[src/rtl/bin2bcd_seq_pkg.sv]
// Shared definitions for the sequential binary-to-BCD converter:
// FSM state encoding and the decimal digit-count helper.
package bin2bcd_seq_pkg;

    typedef enum logic [1:0] {
        IDLE  = 2'd0,
        SHIFT = 2'd1,
        DONE  = 2'd2
    } state_t;

    // ceil(n_bits * log10(2)) in integer arithmetic (log10(2) ~= 0.30103)
    function automatic int digit_count(input int n_bits);
        return (n_bits * 30103 + 99999) / 100000;
    endfunction

endpackage

[src/rtl/bin2bcd_seq_bcd_add3.sv]
// Double-dabble digit correction: add 3 to a BCD digit whose value is 5 or more,
// so the following left shift carries correctly into the next decimal digit.
module bcd_add3 (
    input  logic [3:0] din,
    output logic [3:0] dout
);

    always_comb begin
        dout = (din >= 4'd5) ? din + 4'd3 : din;
    end

endmodule

[src/rtl/bin2bcd_seq.sv]
// Sequential double-dabble binary-to-BCD converter: one bit per clock,
// Start/Ready handshake in, one-cycle Done pulse with a registered BCD result out.
module bin2bcd_seq
    import bin2bcd_seq_pkg::*;
#(
    parameter int N_BITS   = 8,
    parameter int N_DIGITS = digit_count(N_BITS)
) (
    input  logic                  CLOCK_50,
    input  logic                  Resetn,
    input  logic                  Start,
    input  logic [N_BITS-1:0]     Bin,
    output logic                  Ready,
    output logic                  Done,
    output logic [4*N_DIGITS-1:0] BCD
);

    localparam int CNT_W = $clog2(N_BITS + 1);
    localparam int ACC_W = 4 * N_DIGITS;

    state_t             state, state_nxt;
    logic [N_BITS-1:0]  sr;
    logic [ACC_W-1:0]   acc;
    logic [ACC_W-1:0]   bcd_r;
    logic [CNT_W-1:0]   cnt;

    logic [ACC_W-1:0]        corrected;
    logic [ACC_W+N_BITS-1:0] shifted;
    logic                    last_shift;

    for (genvar i = 0; i < N_DIGITS; i++) begin : g_add3
        bcd_add3 u_add3 (
            .din  (acc[4*i +: 4]),
            .dout (corrected[4*i +: 4])
        );
    end

    always_comb begin
        shifted    = {corrected, sr} << 1;
        last_shift = (cnt == CNT_W'(N_BITS - 1));
    end

    // NOTE: sequential state uses non-blocking (<=) so every register samples
    // pre-edge values; blocking here would create order-dependent simulation.
    always_ff @(posedge CLOCK_50) begin
        if (!Resetn) begin
            state <= IDLE;
        end else begin
            state <= state_nxt;
        end
    end

    // NOTE: every combinational output gets a default first, so no path through
    // the case statement leaves it unassigned and infers a latch.
    always_comb begin
        state_nxt = state;
        unique case (state)
            IDLE:    if (Start) state_nxt = SHIFT;
            SHIFT:   if (last_shift) state_nxt = DONE;
            DONE:    state_nxt = IDLE;
            default: state_nxt = IDLE;
        endcase
    end

    always_comb begin
        Ready = (state == IDLE);
        Done  = (state == DONE);
    end

    // Datapath: BCD is only loaded on the final shift, so intermediate
    // accumulator values never reach the output.
    always_ff @(posedge CLOCK_50) begin
        if (!Resetn) begin
            sr    <= '0;
            acc   <= '0;
            cnt   <= '0;
            bcd_r <= '0;
        end else begin
            unique case (state)
                IDLE: begin
                    if (Start) begin
                        sr  <= Bin;
                        acc <= '0;
                        cnt <= '0;
                    end
                end
                SHIFT: begin
                    acc <= shifted[ACC_W+N_BITS-1:N_BITS];
                    sr  <= shifted[N_BITS-1:0];
                    cnt <= cnt + 1'b1;
                    if (last_shift) bcd_r <= shifted[ACC_W+N_BITS-1:N_BITS];
                end
                default: ;
            endcase
        end
    end

    assign BCD = bcd_r;

endmodule

[config.mk]
export PLATFORM = ihp-sg13g2
export DESIGN_NAME = bin2bcd_seq
export DESIGN_NICKNAME = d
export VERILOG_FILES = /design/src/rtl/bin2bcd_seq_pkg.sv /design/src/rtl/bin2bcd_seq_bcd_add3.sv /design/src/rtl/bin2bcd_seq.sv
export SDC_FILE = /design/constraint.sdc
export NUM_CORES = 1
export LEC_CHECK = 0
export BUFFER_PORTS_ARGS = -buffer_cell sg13g2_buf_2
export CAP_MARGIN = 10
export CELL_PAD_IN_SITES_DETAIL_PLACEMENT = 0
export CELL_PAD_IN_SITES_GLOBAL_PLACEMENT = 1
export CORE_UTILIZATION = 45
export CTS_CLUSTER_DIAMETER = 120
export DETAILED_ROUTE_END_ITERATION = 8
export PLACE_DENSITY_LB_ADDON = 0.1
export SKIP_LAST_GASP = 1
export SLEW_MARGIN = 20
export SYNTH_ARGS = -nofsm -noshare
export SYNTH_HDL_FRONTEND = slang
export SYNTH_SLANG_ARGS = --single-unit
[constraint.sdc]
create_clock -name CLOCK_50 -period 1.11 [get_ports CLOCK_50]
set_input_delay 0.111 -clock CLOCK_50 [delete_from_list [all_inputs] [get_ports CLOCK_50]]
set_output_delay 0.111 -clock CLOCK_50 [all_outputs]
set_load 0.02 [all_outputs]
==> flow_metrics.py <==
metrics = {
    "status": {
        "result_of_the_run": "finished clean",
    },
    "die": {
        "die_w_um": 125,
        "die_h_um": 125,
        "core_area_um2": 7760,
        "tap_cells": 0,
        "rows": 23,
        "die_area_um2": 15600,
        "pin_count": 25,
        "initial_utilization_pct": 46.8,
    },
    "synthesis": {
        "number_of_storage_elements_in_the_synthesis_netlist": 38,
        "synth_sequential_area_ratio_pct": 51.2,
        "yosys_warnings": 1,
        "netlist_instances": 217,
        "postSynthAreaPerCell_um2": 16.7,
        "synth_cell_type_count": 29,
        "synth.cell_area_um2": 3630,
    },
    "critical_path": {
        "register_to_register_path_depth": 6,
        "timing.critical_path.cells": "nand3_1, nor3_2, buf_2, buf_4, o21ai_1, a21oi_2",
        "worstSetupPathDepth": 6,
        "timing.critical_path.arrival_ns": 1.12,
        "setup.worst_path.end_class": "register",
        "critical_path_required_ns": 1.21,
        "critical_path_peak_fanout": 8,
        "crit_start": "cnt[2]$_SDFFE_PN0P_",
        "cp_top_family": "buffers and inverters",
        "r2r-start": "cnt[2]$_SDFFE_PN0P_",
        "setup.worst_path.end": "BCD[2]$_SDFFE_PN0P_",
        "r2r_setup_slack_ns": 0.09,
        "path_class": "register to register",
        "critPathSlowestCell": "sg13g2_dfrbpq_1",
        "worstReg2RegEnd": "BCD[2]$_SDFFE_PN0P_",
        "timing.critical_path.from_type": "register",
        "longest_individual_stage_delay_on_the_worst_path_ns": 0.22,
        "critical_path_buf_inv_count": 2,
    },
    "power": {
        "p_leak_uw": 0.229,
        "power-per-cell-area_nw_per_um2": 615,
        "vdd_ir_drop_max_mv": 4.47,
        "total_power_uw": 2630,
    },
    "clock_network": {
        "cts_repair_resize_count": 0,
        "clock_sinks": 38,
        "clk_pin_slew_ns": 0.04,
        "post_cts_setup_buffers": 0,
        "ctsRootBufferMaster": "sg13g2_buf_4",
        "clockBufferDepth": 2,
        "clk-insertion-delay-late_ns": 0.22,
        "cts_hold_buffers": 0,
        "tritoncts": "built",
        "clock_tree.htree_level_count": 3,
        "cts_made_buffers": 9,
    },
    "timing": {
        "setup_violations": 0,
        "timing.final.crit_period_ns": 1.02,
        "report.final.hold_viol_count": 0,
        "slew_headroom_pct": 91.5,
        "clock.fmax_mhz": 984,
        "finalCritPeriodShare_pct": 91.5,
        "final_critical_path_setup_slack_ns": 0.0940,
        "drv_fanout": 0,
        "setup_repair_after_global_routing_missed_its_margin": "true",
        "drv_slew": 0,
        "finalHoldWorstSlack_ns": 0.169,
        "clock_skew_ns": 0.00304,
        "max_slew.worst_pin.slew_ns": 0.212,
        "final.setup.tns_ns": 0,
    },
    "cells_and_area": {
        "layout-drive-gt1-share_pct": 20.0,
        "finish.net_count": 311,
        "layout.cells.most_common_list": "sg13g2_dfrbpq_1, sg13g2_tiehi, sg13g2_o21ai_1",
        "n_antenna_cell": 0,
        "flow.area_growth_from_synthesis_pct": 17.8,
        "final_design_area_no_fill_um2": 4280,
    },
    "place": {
        "placed_cell_area_um2": 4130,
        "io_buffer_count": 24,
        "pre_cts_slack_ns": 0.0830,
        "dp.final_hpwl_mm": 4.64,
        "finalWeightedCongestion": 0.453,
    },
    "global_route": {
        "grt_pass1_wl_mm": 9.84,
        "grt_max_degree": 9,
        "antenna_found_initial": 0,
        "grt_usage_pct": 5.71,
        "vias_in_the_first_global_route": 1729,
        "global_route_total_overflow": 0,
    },
    "detailed_routing": {
        "num_vias": 1663,
        "drt.antenna.violating_nets": 0,
        "viasPerCell": 5.54,
        "drtPass1Iterations": 5,
        "routed_wirelength_mm": 5.89,
        "routed_wire_length_per_instance_um": 19.6,
        "remaining_drc_errors": 0,
        "dr.first_iter.drc_count": 73,
    },
    "min_path": {
        "hold_path.class": "input port to register",
    },
    "job": {
        "max-cap-violations": 0,
    },
}
==> registers in the layout, indices dropped and copies added, names as in the netlist <==
register  cells
acc          12
BCD          12
sr            8
state         2
cnt           4
==> kinds of logic (layout without fill, tap and decap cells) <==
| logic type | after synthesis | in the layout | synth area share (%) |
|---|---|---|---|
| XOR/XNOR | 2 | 2 | 0.799 |
| AND/OR/NAND/NOR | 75 | 75 | 18.4 |
| multiplexers | 1 | 1 | 0.499 |
| buffers and inverters | 28 | 74 | 6.99 |
| AO/OA/AOI/OAI | 72 | 72 | 21.9 |
| flip-flops | 38 | 38 | 51.2 |
| other | 1 | 38 | 0.200 |
==> final cells by class <==
| type | count | area, um^2 |
|---|---|---|
| clock buffers | 9 | 131 |
| clock inverters | 2 | 10.9 |
| fillers | 471 | 3480 |
| inverters | 17 | 96.2 |
| multi-input cells | 150 | 1510 |
| flip-flops and latches | 38 | 1860 |
| tie cells | 38 | 276 |
| repair buffers | 46 | 396 |
==> synthesized netlist by cell type <==
cell | instances | share of area, %
sg13g2_nor2b_1 | 1 | 0.25
sg13g2_nand2_1 | 6 | 1.2
sg13g2_a22oi_1 | 13 | 3.9
sg13g2_tiehi | 1 | 0.20
sg13g2_a21oi_2 | 12 | 4.8
sg13g2_inv_1 | 15 | 2.2
sg13g2_xnor2_1 | 2 | 0.80
sg13g2_or3_1 | 3 | 1.0
sg13g2_nor2_1 | 20 | 4.0
sg13g2_mux2_1 | 1 | 0.50
sg13g2_a221oi_1 | 8 | 3.2
sg13g2_or2_1 | 3 | 0.75
sg13g2_nor3_1 | 9 | 2.2
sg13g2_buf_1 | 4 | 0.80
sg13g2_buf_8 | 2 | 1.3
sg13g2_nand2b_2 | 1 | 0.40
sg13g2_buf_2 | 4 | 1.0
sg13g2_buf_16 | 1 | 1.2
sg13g2_and2_1 | 4 | 1.0
sg13g2_nor3_2 | 1 | 0.45
sg13g2_nor4_1 | 2 | 0.60
sg13g2_a21o_1 | 3 | 1.0
sg13g2_dfrbpq_1 | 38 | 51
sg13g2_nand3_1 | 8 | 2.0
sg13g2_nand2b_1 | 13 | 3.2
sg13g2_nand2_2 | 4 | 1.2
sg13g2_inv_2 | 2 | 0.40
sg13g2_o21ai_1 | 31 | 7.7
sg13g2_a21oi_1 | 5 | 1.2
==> stage by stage <==
stage                     utilization [%]  std cells
after floorplan                         -        254
final                                55.2        300
after CTS                            55.1        300
after global routing                 55.2        300
after global placement               53.2        289
after detailed placement             53.2        289
==> power by group <==
part	switching, uW	internal (uW)
clock	297	302
sequential	16.8	1880
combinational	85.8	47.8
total	399	2230
==> worst min-delay path, cell delays in order <==
cell and delay [ns]:
sg13g2_buf_2 0.06, sg13g2_a22oi_1 0.06, sg13g2_o21ai_1 0.06, sg13g2_and2_1 0.07
==> worst min path at each step <==
stage                           endpoint  slack [ns]            startpoint  cells after the start
floorplan             sr[7]$_SDFFE_PN0P_        0.27                 Start                      2
CTS                   sr[2]$_SDFFE_PN0P_        0.16                 Start                      3
detailed placement   BCD[3]$_SDFFE_PN0P_        0.30   BCD[3]$_SDFFE_PN0P_                      2
global placement    BCD[11]$_SDFFE_PN0P_        0.30  BCD[11]$_SDFFE_PN0P_                      2
finish                sr[0]$_SDFFE_PN0P_        0.17                Bin[0]                      4
global route          sr[0]$_SDFFE_PN0P_        0.16                Bin[0]                      4
==> metal layers <==
metal | track usage, % | wire length [um] | part of all wire [%] | vias up
Metal1 | - | - | - | 921
Metal2 | 13.9 | 3080 | 52 | 718
Metal3 | 9.45 | 2690 | 46 | 22
Metal4 | 0 | 97 | 1.6 | 2
Metal5 | 0 | 20 | 0.34 | -
(Power assumes the default switching activity.)
